==> src/rtl/fetch_unit.sv <==
// Instruction fetch stage: owns the PC, issues word fetches under a credit limit,
// buffers returned instructions with their PCs and drops stale responses after a redirect.
module fetch_unit #(
   parameter logic [31:0] RESET_PC = 32'h0000_0000,
   parameter int unsigned DEPTH    = 2
) (
   input  logic        clk_i,
   input  logic        rst_n_i,
   input  logic        redirect_i,
   input  logic [31:0] redirect_target_i,
   output logic        imem_req_o,
   output logic [31:0] imem_addr_o,
   input  logic        imem_ready_i,
   input  logic        imem_rvalid_i,
   input  logic [31:0] imem_rdata_i,
   output logic        inst_valid_o,
   output logic [31:0] inst_o,
   output logic [31:0] inst_pc_o,
   input  logic        inst_ready_i
);

   localparam int unsigned CW = $clog2(DEPTH + 1);
   localparam int unsigned PW = (DEPTH > 1) ? $clog2(DEPTH) : 1;
   localparam int unsigned SW = CW + 2;

   logic [31:0]   req_pc_q, req_pc_d, resp_pc_q, resp_pc_d;
   logic [CW-1:0] outst_q, outst_d, discard_q, discard_d, count_q, count_d;
   logic [PW-1:0] wr_ptr_q, wr_ptr_d, rd_ptr_q, rd_ptr_d;
   logic [31:0]   inst_mem_q [DEPTH];
   logic [31:0]   pc_mem_q   [DEPTH];

   logic [31:0]   target_aligned;
   logic [SW-1:0] credit_used, stale_sum;
   logic          req_fire, resp_drop, resp_push, pop;

   function automatic logic [PW-1:0] ptrInc(input logic [PW-1:0] p);
      return (p == PW'(DEPTH - 1)) ? '0 : p + 1'b1;
   endfunction

   // Every slot a request could end up in (in flight, to be dropped, or buffered) counts against DEPTH.
   assign credit_used    = SW'(outst_q) + SW'(discard_q) + SW'(count_q);
   assign stale_sum      = SW'(discard_q) + SW'(outst_q);
   assign target_aligned = redirect_target_i & 32'hFFFF_FFFC;

   assign imem_req_o   = rst_n_i && !redirect_i && (credit_used < SW'(DEPTH));
   assign imem_addr_o  = req_pc_q;
   assign req_fire     = imem_req_o && imem_ready_i;
   assign resp_drop    = imem_rvalid_i && (discard_q != '0);
   assign resp_push    = imem_rvalid_i && (discard_q == '0) && (outst_q != '0);

   assign inst_valid_o = rst_n_i && (count_q != '0);
   assign pop          = inst_valid_o && inst_ready_i;
   assign inst_o       = inst_valid_o ? inst_mem_q[rd_ptr_q] : '0;
   assign inst_pc_o    = inst_valid_o ? pc_mem_q[rd_ptr_q]   : '0;

   always_comb begin
      req_pc_d  = req_pc_q;
      resp_pc_d = resp_pc_q;
      outst_d   = outst_q;
      discard_d = discard_q;
      count_d   = count_q;
      wr_ptr_d  = wr_ptr_q;
      rd_ptr_d  = rd_ptr_q;
      if (redirect_i) begin
         // A response landing in the redirect cycle belongs to the old stream.
         req_pc_d  = target_aligned;
         resp_pc_d = target_aligned;
         outst_d   = '0;
         count_d   = '0;
         wr_ptr_d  = '0;
         rd_ptr_d  = '0;
         discard_d = (imem_rvalid_i && (stale_sum != '0)) ? CW'(stale_sum - 1'b1) : CW'(stale_sum);
      end else begin
         if (req_fire) begin
            req_pc_d = req_pc_q + 32'd4;
         end
         if (resp_drop) begin
            discard_d = discard_q - 1'b1;
         end
         if (resp_push) begin
            resp_pc_d = resp_pc_q + 32'd4;
            wr_ptr_d  = ptrInc(wr_ptr_q);
         end
         if (pop) begin
            rd_ptr_d = ptrInc(rd_ptr_q);
         end
         outst_d = outst_q + CW'(req_fire) - CW'(resp_push);
         count_d = count_q + CW'(resp_push) - CW'(pop);
      end
   end

   always_ff @(posedge clk_i) begin
      if (!rst_n_i) begin
         req_pc_q  <= RESET_PC;
         resp_pc_q <= RESET_PC;
         outst_q   <= '0;
         discard_q <= '0;
         count_q   <= '0;
         wr_ptr_q  <= '0;
         rd_ptr_q  <= '0;
      end else begin
         req_pc_q  <= req_pc_d;
         resp_pc_q <= resp_pc_d;
         outst_q   <= outst_d;
         discard_q <= discard_d;
         count_q   <= count_d;
         wr_ptr_q  <= wr_ptr_d;
         rd_ptr_q  <= rd_ptr_d;
      end
   end

   always_ff @(posedge clk_i) begin
      if (rst_n_i && !redirect_i && resp_push) begin
         inst_mem_q[wr_ptr_q] <= imem_rdata_i;
         pc_mem_q[wr_ptr_q]   <= resp_pc_q;
      end
   end

endmodule

==> config.mk <==
export PLATFORM = ihp-sg13g2
export DESIGN_NAME = fetch_unit
export DESIGN_NICKNAME = d
export VERILOG_FILES = /design/src/rtl/fetch_unit.sv
export SDC_FILE = /design/constraint.sdc
export NUM_CORES = 1
export LEC_CHECK = 0
export ABC_CLOCK_PERIOD_IN_PS = 3300
export CORE_AREA = 18 18 203 206
export DETAILED_ROUTE_END_ITERATION = 10
export DIE_AREA = 0 0 221 224
export DONT_BUFFER_PORTS = 1
export PLACE_DENSITY_LB_ADDON = 0.15
export REMOVE_ABC_BUFFERS = 1
export SETUP_SLACK_MARGIN = 0.2
export SLEW_MARGIN = 10
export SYNTH_ARGS = -nofsm -noshare
export SYNTH_HDL_FRONTEND = slang
export SYNTH_SLANG_ARGS = --single-unit
==> constraint.sdc <==
create_clock -name clk_i -period 3.3 [get_ports clk_i]
set_input_delay 0.33 -clock clk_i [delete_from_list [all_inputs] [get_ports clk_i]]
set_output_delay 0.33 -clock clk_i [all_outputs]
set_load 0.005 [all_outputs]
# Word-level counts from Yosys, hierarchy flattened
# Memories as Yosys holds them, arrays and structs flattened. A register that Yosys moved wholly into a read port is not among the register bits.
# Index checks and enable logic that the tools add are counted.
[totals]
register_bits = 72
ram_bits = 128
inputBits = 70
out_inout_bits = 98
wordCells = 62
mem_count = 2
[mem_list]
columns = ["memory", "words", "word_bits", "read_ports", "rd_ports_with_merged_regs", "wr", "line_no", "text"]
rows = [
  ["inst_mem_q", 2, 32, 1, 1, 1, "29", "logic [31:0] inst_mem_q [DEPTH];"],
  ["pc_mem_q", 2, 32, 1, 1, 1, "30", "logic [31:0] pc_mem_q [DEPTH];"],
]
[op_classes]
addsub = 12
order_cmp = 1
n_mux = 17
n_bitwise = 1
n_reduce_logical = 20
[ops]
columns = ["cell", "count"]
rows = [
  ["32-bit two-way mux", 6],
  ["32-bit by 3-bit adder with 32-bit output (second input constant)", 2],
  ["2-bit nonzero test", 6],
  ["1-bit logical AND", 10],
  ["1-bit two-way mux", 8],
  ["2-bit two-way mux", 3],
  ["2-bit by 1-bit adder with 2-bit output", 2],
  ["3-bit by 2-bit adder with 4-bit output", 1],
  ["4-bit by 2-bit less-than comparator with 1-bit output (second input constant)", 1],
  ["4-bit nonzero test", 1],
  ["2-bit by 1-bit subtractor with 2-bit output", 2],
  ["2-bit by 1-bit subtractor with 2-bit output (second input constant)", 2],
  ["2-bit by 2-bit adder with 3-bit output", 1],
  ["1-bit adder (second input constant)", 2],
  ["2-bit zero test", 1],
  ["2-bit OR reduction", 1],
  ["1-bit zero test", 1],
  ["1-bit NOT", 1],
]

# Longest topological paths before layout
# Gate-level depths: netlist of the first run.
[logic_depth]
word_depth = 7
ltp_mapped = 9
ltp_nobuf = 6

# Worst setup path before layout of the first run
# Ideal clock, no wire load.
[synth_timing]
path_type = "input port to flip-flop"
from = "in imem_rvalid_i"
to = "mem pc_mem_q[0][19]"
setup_ns = 0.122
arrival_time_ns = 1.235
t_required_ns = 3.178
slack_ns = 1.943
cell_stages = 8
n_path_buf = 4
cell_sequence = "buf_4 -> nand2b_2 -> or3_1 -> buf_2 -> nor3_1 -> buf_4 -> buf_8 -> mux2_1"
[synth_between]
elab_chain_len = 5
[synth_rtl]
columns = ["item", "line_no", "text"]
rows = [
  ["from (decl)", "14", "input logic imem_rvalid_i,"],
  ["1-bit logical AND (2 in a row)", "49", "assign resp_push = imem_rvalid_i && (discard_q == '0) && (outst_q != '0);"],
  ["1-bit logical AND", "113", "if (rst_n_i && !redirect_i && resp_push) begin"],
  ["1-bit two-way mux", "113", ""],
  ["1-bit two-way mux (implied by the code)", "115", "pc_mem_q[wr_ptr_q] <= resp_pc_q;"],
  ["to (decl)", "30", ""],
]
# No other way between the ends.

# Final worst setup path of the first run
[layout_timing]
from = "reg count_q[0]"
to = "out inst_o[9]"
[layout_between]
elab_chain_len = 3
[layout_rtl]
columns = ["item", "line_no", "text"]
rows = [
  ["from (decl)", "27", "logic [CW-1:0] outst_q, outst_d, discard_q, discard_d, count_q, count_d;"],
  ["from (signal assigned)", "106", "count_q <= count_d;"],
  ["2-bit nonzero test", "51", "assign inst_valid_o = rst_n_i && (count_q != '0);"],
  ["1-bit logical AND", "51", ""],
  ["32-bit two-way mux", "53", "assign inst_o = inst_valid_o ? inst_mem_q[rd_ptr_q] : '0;"],
  ["to (decl)", "17", "output logic [31:0] inst_o,"],
]
# No other way between the ends.

==> results.py, run 1 <==
metrics = {
    "clock_network": {
        "clk_latency_ns": 0.37,
        "clkTransAtPathRegs_ns": 0.03,
        "cts_tree": "built",
        "cts_sinks": 193,
        "numCtsBuffers": 49,
        "cts_root_buf": "buf_8",
        "cts_hold_buf": 0,
        "postCtsSetupRepairBufs": 0,
        "htree_levels": 5,
        "cts_resized": 0,
        "max-clock-path-buffers": 3,
    },
    "placed_design": {
        "globalplace.congestion": 0.535,
        "port_buffers": 0,
        "dp_hpwl_um": 27300,
        "placed_cell_area_um2": 19500,
    },
    "routing": {
        "drt_wl_total_um": 35200,
        "ant_nets": 0,
        "vias_per_cell": 5.99,
        "wl_per_cell_um": 28.1,
        "drt_iter0_drc": 387,
        "wl_metal2_um": 18200,
        "drc_errors": 0,
        "dr_wl_metal4_um": 1030,
        "highest_layer": "Metal4",
        "vias": 7502,
        "wl_metal3_um": 15900,
        "dr.pass1.iters": 5,
    },
    "timing": {
        "slew_violations": 0,
        "whs_ns": 0.0542,
        "rsz0062_at_grt": "no",
        "finalSetupViolations": 0,
        "drv_fanout": 1,
        "fin_crit_sh": 0.718,
        "hold_violations": 0,
        "max_freq_ghz": 0.422,
        "worst_pin_slew_ns": 0.715,
        "period_minus_slack_ns": 2.37,
        "skew_ns": 0.00790,
        "relSlewSlack": 0.715,
    },
    "finish": {
        "nets": 1324,
        "synthToLayoutAreaGrowth_pct": 13.5,
        "num-fill-cells": 1720,
        "design_area_um2": 21000,
        "multiInputGateArea_um2": 7820,
        "register_area_um2": 9450,
        "antenna_cells": 0,
        "drive_above_1_share": 0.0479,
    },
    "min_path": {
        "holdPathStages": 2,
        "min_from": "rst_n_i",
        "worst_hold_path_type": "in -> reg",
        "min_to": "resp_pc_q[29]",
    },
    "floorplan": {
        "tap_cells": 0,
        "start_util": 0.541,
        "rows": 49,
        "coreArea_um2": 34100,
        "ios": 168,
        "fp.dieW_um": 221,
        "die_y_um": 224,
        "dieArea_um2": 49500,
    },
    "logic_synthesis": {
        "ys_ff_latch": 193,
        "ys_top_cells_by_area": "dfrbpq_1, mux2_1, a21oi_1",
        "synthesis.area_um2": 18500,
        "netlist.area_leader.share": 0.512,
        "synth_area_per_cell_um2": 18.1,
        "yosysTopAreaCell": "dfrbpq_1",
        "ys.flop_type": "dfrbpq_1",
        "yosys_warnings": 1,
        "yosysSeqAreaShare": 0.512,
        "synth.distinct_cells": 37,
        "syn_inst": 1022,
    },
    "critical_path": {
        "path_class": "reg -> out",
        "cp_max_fo": 8,
        "cp-end-kind": "output port",
        "cp_data_arrival_time_ns": 2.04,
        "timing.rr.start": "discard_q[1]",
        "startpoint_type": "register",
        "r2r_cells": 8,
        "critPathRequiredTime_ns": 2.97,
        "reg2reg_to": "imem_addr_o[23]",
        "ff2ff_setup_slack_ns": 1.33,
        "cp-startpoint": "count_q[0]",
    },
    "run_status": {
        "status": "finished, violations left",
        "failed_checks": "max-fanout violations",
    },
    "power_and_ir_drop": {
        "p_total_w": 0.00578,
        "p_per_area_nw_per_um2": 276,
        "p_leak_nw": 934,
        "peakVddDrop_uv": 6570,
    },
    "global_route": {
        "overflow": 0,
        "first_global_vias": 7654,
        "grt_use_total": 0.0939,
        "antenna_found_initial": 0,
        "grt_first_pass_wirelength_um": 53900,
        "grt_max_degree": 50,
    },
    "job": {
        "cap_viol_max_count": 0,
    },
}
## how the worst max path moves through the flow
stage,end,slack [ns],depth (start not counted)
6_report,inst_o[9],0.93,5
5_1_grt,inst_o[9],0.71,5
4_1_cts,inst_o[9],0.85,5
3_5_place_dp,inst_o[9],1.25,5
3_3_place_gp,inst_o[9],1.24,5
2_1_floorplan,inst_mem_q[0][0],-1.60,4
## placed cells by master (no fill, tap or decap), types with 33 or more instances in the layout
master / Yosys / routed
dfrbpq_1: 193 / 193
buf_1: 56 / 83
xnor2_1: 33 / 33
o21ai_1: 55 / 55
a21oi_1: 121 / 121
mux2_1: 120 / 120
tiehi: 1 / 193
nand2_1: 98 / 98
buf_8: 8 / 33
nand2b_1: 67 / 67
## kinds of logic (layout without fill, tap and decap cells)
group	Yosys count	count (layout)	synth area share
other cells	2	197	0.000786
flops	193	193	0.512
mux	120	120	0.118
simple gates	350	350	0.175
xor+xnor	38	38	0.0299
compound gates	196	196	0.100
buf+inv	123	159	0.0642
## power by group
part           internal [W]  switching (W)  total (W)
sequential          0.00335      0.0000787    0.00343
combinational     0.0000953       0.000104   0.000199
clock               0.00144       0.000711    0.00215
total               0.00488       0.000893    0.00578
## cell usage after synthesis (13+ instances only)
cell type	n
xnor2_1	33
buf_1	56
buf_2	20
inv_1	24
nor3_1	22
nor4_1	21
mux2_1	120
buf_4	13
and2_1	13
nand3_1	31
dfrbpq_1	193
nand2_1	98
nand4_1	31
a21oi_1	121
o21ai_1	55
nand2b_1	67
nor2_1	22
## state kept, by name (all words and copies together) (netlist names), named ones only
name / flops
count_q: 2
discard_q: 2
imem_addr_o: 30
inst_mem_q: 64
outst_q: 2
pc_mem_q: 60
rd_ptr_q: 1
resp_pc_q: 30
wr_ptr_q: 1
## metal layers
metal   up-vias  GRT usage
Metal1     3986          -
Metal2     3380      0.230
Metal3      136      0.152
Metal4        0   0.000783
Metal5        -          0
## worst max-delay path, stage by stage (launching register included)
cell and delay, ns:
dfrbpq_1 0.24, o21ai_1 0.59, buf_1 0.32, buf_1 0.21, buf_1 0.21, a21oi_1 0.10
## cell type report
cell class              count  area share
inverters                  24     0.00623
clock inverters             1    0.000260
repair buffers             85      0.0296
clock buffers              49      0.0718
tie cells                 197      0.0682
flip-flops and latches    193       0.451
multi-input cells         704       0.373
## per-stage QoR
| stage | setup slack [ns] | TNS, ns | cells | utilization |
|---|---|---|---|---|
| floorplan | -1.60 | -99.40 | 1118 | - |
| global placement | 1.24 | 0 | 1203 | 0.570 |
| detailed placement | 1.25 | 0 | 1203 | 0.570 |
| CTS | 0.846 | 0 | 1253 | 0.614 |
| global route | 0.710 | 0 | 1253 | 0.614 |
| finish | 0.930 | 0 | 1253 | 0.614 |
Power figures use the tool's default switching activity.
==> run 2, diff against run 1 <==
--- a/config.mk
+++ b/config.mk
@@ -5,7 +5,7 @@
 export SDC_FILE = /design/constraint.sdc
 export NUM_CORES = 1
 export LEC_CHECK = 0
-export ABC_CLOCK_PERIOD_IN_PS = 3300
+export ABC_CLOCK_PERIOD_IN_PS = 2340
 export CORE_AREA = 18 18 203 206
 export DETAILED_ROUTE_END_ITERATION = 10
 export DIE_AREA = 0 0 221 224
==> constraint.sdc (replaced) <==
create_clock -name clk_i -period 2.34 [get_ports clk_i]
set_input_delay 0.234 -clock clk_i [delete_from_list [all_inputs] [get_ports clk_i]]
set_output_delay 0.234 -clock clk_i [all_outputs]
set_load 0.005 [all_outputs]
==> run 2 against run 1 <==
Critical path depth up 2. The flow still finishes with violations (max-fanout violations). Flip-flop and latch count unchanged. Die area unchanged. Routed wire length up 4.3%.
==> results.py, run 2 (synthesized netlist as in run 1, its figures left out) <==
metrics = {
    "run_status": {
        "status": "finished, violations left",
        "failed_checks": "max-fanout violations",
    },
    "min_path": {
        "holdPathStages": 2,
        "min_to": "discard_q[0]",
        "worst_hold_path_type": "in -> reg",
        "min_from": "redirect_i",
    },
    "timing": {
        "worst_pin_slew_ns": 0.499,
        "max_freq_ghz": 0.525,
        "drv_fanout": 1,
        "period_minus_slack_ns": 1.90,
        "finalSetupViolations": 0,
        "skew_ns": 0.0180,
        "setup_tns_ns": 0,
        "relSlewSlack": 0.801,
        "hold_violations": 0,
        "fin_crit_sh": 0.814,
        "slew_violations": 0,
        "rsz0062_at_grt": "no",
        "fin_ws_ns": 0.436,
        "whs_ns": 0.00420,
    },
    "clock_network": {
        "numCtsBuffers": 49,
        "cts_sinks": 193,
        "clk_latency_ns": 0.38,
        "cts_tree": "built",
        "htree_levels": 5,
        "postCtsSetupRepairBufs": 0,
        "clkTransAtPathRegs_ns": 0.03,
        "max-clock-path-buffers": 3,
        "cts_root_buf": "buf_8",
    },
    "routing": {
        "ant_nets": 0,
        "drc_errors": 0,
        "drt_iter0_drc": 359,
        "drt_wl_total_um": 36700,
        "wl_per_cell_um": 27.8,
        "vias_per_cell": 5.91,
        "vias": 7813,
        "dr.pass1.iters": 4,
    },
    "finish": {
        "synthToLayoutAreaGrowth_pct": 19.1,
        "layout_common_cells": "dfrbpq_1, tiehi, a21oi_1",
        "largest_reg_flops": 64,
        "largestRegisters": "inst_mem_q x64, pc_mem_q x60",
        "antenna_cells": 0,
        "drive_above_1_share": 0.0454,
        "nets": 1393,
        "top_register": "inst_mem_q",
    },
    "critical_path": {
        "cp_data_arrival_time_ns": 2.17,
        "path_class": "reg -> reg",
        "critPathRequiredTime_ns": 2.60,
        "cp-end-kind": "register",
        "worstPathCellList": "and4_1 -> nand4_1 -> nor3_1 -> buf_1 -> a22oi_1 -> a21oi_1 -> dlygate4sd3_1",
        "r2r_cells": 7,
        "crit_path_top_delay_cell": "dlygate4sd3_1",
        "ff2ff_setup_slack_ns": 0.44,
        "slowest_delay_ns": 0.38,
        "cp_max_fo": 6,
        "timing.rr.start": "imem_addr_o[5]",
        "startpoint_type": "register",
        "worstPathBufferInverterCount": 2,
        "reg2reg_to": "imem_addr_o[20]",
        "path_delay_family": "simple AND/OR/NAND/NOR gates",
    },
    "power_and_ir_drop": {
        "clock_power_share": 0.370,
        "p_int_w": 0.00694,
        "p_comb_frac": 0.044,
        "p_per_area_nw_per_um2": 374,
        "peakVddDrop_uv": 13900,
        "p_leak_nw": 889,
        "seqPwrFrac": 0.586,
        "p_sw_w": 0.00130,
        "sw_frac_of_total": 0.158,
    },
    "global_route": {
        "antenna_found_initial": 0,
        "grt_max_degree": 42,
        "first_global_vias": 7875,
        "grt_first_pass_wirelength_um": 55700,
        "grt_use_total": 0.0967,
        "overflow": 0,
    },
    "job": {
        "cap_viol_max_count": 0,
    },
    "floorplan": {
        "ios": 168,
        "rows": 49,
        "start_util": 0.541,
        "dieArea_um2": 49500,
        "fp.dieW_um": 221,
        "tap_cells": 0,
        "die_y_um": 224,
        "coreArea_um2": 34100,
    },
    "placed_design": {
        "pre_cts_slack_ns": 0.637,
        "dp_hpwl_um": 27000,
        "globalplace.congestion": 0.532,
        "port_buffers": 0,
    },
}
run 2: power groups by stage:
| stage | sequential (W) | combinational (W) | clock [W] |
|---|---|---|---|
| 2_1_floorplan | 0.00483 | 0.000231 | 0 |
| 3_3_place_gp | 0.00487 | 0.000266 | 0 |
| 3_5_place_dp | 0.00487 | 0.000272 | 0 |
| 4_1_cts | 0.00483 | 0.000337 | 0.00309 |
| 5_1_grt | 0.00485 | 0.000401 | 0.00323 |
| 6_report | 0.00483 | 0.000359 | 0.00305 |
run 2: worst max path at each step:
stage	start	end	slack, ns	cells after the start
floorplan	redirect_i	inst_mem_q[0][0]	-2.47	4
global placement	resp_pc_q[14]	resp_pc_q[31]	0.65	6
detailed placement	resp_pc_q[14]	resp_pc_q[31]	0.64	6
CTS	register	inst_o[8]	0.54	5
global route	imem_addr_o[2]	imem_addr_o[20]	0.29	7
finish	imem_addr_o[5]	imem_addr_o[20]	0.44	7
run 2: through the flow:
stage | utilization | cells | power [W] | instance area, um2
global placement | 0.571 | 1209 | 0.00513 | 19500
CTS | 0.639 | 1308 | 0.00826 | 21800
floorplan | - | 1118 | 0.00506 | 18800
detailed placement | 0.571 | 1209 | 0.00515 | 19500
finish | 0.645 | 1322 | 0.00824 | 22000
global route | 0.645 | 1322 | 0.00848 | 22000
run 2: cell type report:
type / count / area (um2)
Tie cell: 197 / 1430
Timing Repair Buffer: 154 / 1670
Multi-Input combinational cell: 704 / 7820
Sequential cell: 193 / 9450
Fill cell: 1675 / 12100
Inverter: 24 / 131
Clock inverter: 1 / 5.44
Clock buffer: 49 / 1500
run 2: worst reg2reg max path: stages (launching register included):
cell and delay (ns):
dfrbpq_1 0.25, and4_1 0.26, nand4_1 0.20, nor3_1 0.33, buf_1 0.21, a22oi_1 0.09
a21oi_1 0.08, dlygate4sd3_1 0.38
run 2: timing repair:
item / in CTS / in global routing
hold buffers: 49 / 11
resized for setup: 0 / 0
hold endpoints to repair: 86 / 9
run 2: per-layer routing:
| metal | up-vias | GRT usage | routed length (um) |
|---|---|---|---|
| Metal1 | 4116 | - | - |
| Metal2 | 3554 | 0.232 | 19000 |
| Metal3 | 143 | 0.160 | 16600 |
| Metal4 | 0 | 0.00174 | 1070 |
| Metal5 | - | 0 | 0 |
==> run 3, diff against run 2 <==
--- a/config.mk
+++ b/config.mk
@@ -5,7 +5,7 @@
 export SDC_FILE = /design/constraint.sdc
 export NUM_CORES = 1
 export LEC_CHECK = 0
-export ABC_CLOCK_PERIOD_IN_PS = 2340
+export ABC_CLOCK_PERIOD_IN_PS = 1970
 export CORE_AREA = 18 18 203 206
 export DETAILED_ROUTE_END_ITERATION = 10
 export DIE_AREA = 0 0 221 224
==> constraint.sdc (replaced) <==
create_clock -name clk_i -period 1.97 [get_ports clk_i]
set_input_delay 0.197 -clock clk_i [delete_from_list [all_inputs] [get_ports clk_i]]
set_output_delay 0.197 -clock clk_i [all_outputs]
set_load 0.005 [all_outputs]
==> run 3 against run 2 <==
The flow still finishes with violations (max-fanout violations). Highest routed layer unchanged. Final cell count grew 1.6%. Critical path type is now in -> reg. Critical path depth grew 2. Clock skew fell by 0.010 ns. Flip-flop and latch count unchanged. Total power increased by 19%. Die area is the same. Worst hold slack better by 0.014 ns. Sequential share of layout area is 0.52 points lower. Via count is 1.6% higher. Setup slack got worse by 0.11 ns. Non-clock buffer count rose by 21. Largest power group unchanged. Final area is 1.3% higher.
==> results.py, run 3 (synthesized netlist as in run 1, its figures left out) <==
metrics = {
    "finish": {
        "largest_reg_flops": 64,
        "top_register": "inst_mem_q",
        "antenna_cells": 0,
        "drive_above_1_share": 0.0566,
        "synthToLayoutAreaGrowth_pct": 20.6,
        "layout_common_cells": "tiehi, dfrbpq_1, a21oi_1",
        "largestRegisters": "inst_mem_q x64, pc_mem_q x60",
        "finalNonFillerCells": 1343,
        "utilization": 0.653,
        "nets": 1414,
        "final_common_cell": "tiehi",
    },
    "timing": {
        "drv_fanout": 1,
        "whs_ns": 0.0177,
        "hold_violations": 0,
        "rsz0062_at_grt": "no",
        "slew_violations": 0,
        "setup_tns_ns": 0,
        "fin_crit_sh": 0.837,
        "skew_ns": 0.00778,
        "period_minus_slack_ns": 1.65,
        "worst_pin_slew_ns": 0.410,
        "finalSetupViolations": 0,
        "max_freq_ghz": 0.606,
        "relSlewSlack": 0.837,
    },
    "global_route": {
        "grt_first_pass_wirelength_um": 56000,
        "antenna_found_initial": 0,
        "grt_use_total": 0.0980,
        "grt_max_degree": 34,
        "use_metal3": 0.159,
        "overflow": 0,
        "top_usage_layer": "Metal2",
        "use_metal2": 0.239,
        "first_global_vias": 7972,
        "grtUsagemetal4": 0.00122,
    },
    "floorplan": {
        "rows": 49,
        "ios": 168,
        "tap_cells": 0,
        "start_util": 0.541,
        "coreArea_um2": 34100,
        "fp.dieW_um": 221,
        "dieArea_um2": 49500,
        "die_y_um": 224,
    },
    "routing": {
        "ant_nets": 0,
        "drt_wl_total_um": 37400,
        "dr.pass1.iters": 5,
        "vias_per_cell": 5.91,
        "drt_iter0_drc": 463,
        "wl_per_cell_um": 27.8,
        "vias": 7935,
        "drc_errors": 0,
    },
    "power_and_ir_drop": {
        "p_leak_nw": 873,
        "peakVddDrop_uv": 8570,
        "p_per_area_nw_per_um2": 441,
    },
    "min_path": {
        "worst_hold_path_type": "in -> reg",
    },
    "run_status": {
        "failed_checks": "max-fanout violations",
        "status": "finished, violations left",
    },
    "clock_network": {
        "cts_tree": "built",
        "numCtsBuffers": 49,
        "clk_latency_ns": 0.37,
        "cts_root_buf": "buf_8",
        "clkTransAtPathRegs_ns": 0.03,
        "max-clock-path-buffers": 3,
        "cts_sinks": 193,
        "htree_levels": 5,
    },
    "placed_design": {
        "place_inst": 1216,
        "globalplace.congestion": 0.540,
        "dp_hpwl_um": 27000,
        "port_buffers": 0,
    },
    "critical_path": {
        "cp_max_fo": 9,
        "cp-end-kind": "register",
        "path_class": "in -> reg",
        "startpoint_type": "input pin",
        "cp_data_arrival_time_ns": 1.90,
        "critPathRequiredTime_ns": 2.22,
    },
    "job": {
        "cap_viol_max_count": 0,
    },
}
run 3: cell count changes in the layout (fill, tap and decap cells not counted), sizes merged:
cell	previous run	this run
dlygate4sd3	60	67
buf	143	157
run 3: what timing repair did:
action	CTS	global route
hold buffers	64	3
pin swaps	1	0
setup buffers	1	0
endpoints found under the hold margin	117	2
gates resized for setup	0	6
setup endpoints to repair	8	26
run 3: area by class of cell:
cell class | count | area [um2]
Sequential cell | 193 | 9460
Clock inverter | 1 | 5.44
Tie cell | 197 | 1430
Inverter | 24 | 131
Multi-Input combinational cell | 704 | 7830
Fill cell | 1659 | 11900
Clock buffer | 49 | 1500
Timing Repair Buffer | 175 | 1930
run 3: critical path: stages:
cell and delay (ns):
dlygate4sd3_1 0.35, buf_2 0.15, buf_2 0.19, buf_1 0.21, inv_1 0.12, buf_1 0.17, buf_1 0.22, or4_1 0.24
nand4_1 0.04
run 3: per-stage QoR:
stage	worst slack, ns	total power, W	area (um2)
after detailed placement	0.297	0.00611	19600
final	0.321	0.00982	22300
after global placement	0.325	0.00610	19600
after CTS	0.239	0.00985	22100
after global routing	0.200	0.0101	22300
after floorplan	-2.80	0.00601	18800
run 3: worst paths after layout:
kind,start,end,slack (ns),cells past startpoint
worst min-delay path,redirect_target_i[9],resp_pc_q[9],0.02,2
worst max register to register,discard_q[0],resp_pc_q[31],0.32,7
worst max-delay path,rst_n_i,imem_addr_o[29],0.32,9
worst min register to register,pc_mem_q[1][8],pc_mem_q[1][8],0.28,2
run 3: per-layer routing:
layer	vias up	wire length, um
Metal5	-	0
Metal4	0	965
Metal3	155	17100
Metal1	4174	-
Metal2	3606	19400
run 3: report_power, final:
group	internal, W	switching (W)
sequential	0.00561	0.000134
clock	0.00241	0.00121
combinational	0.000235	0.000220
total	0.00825	0.00156
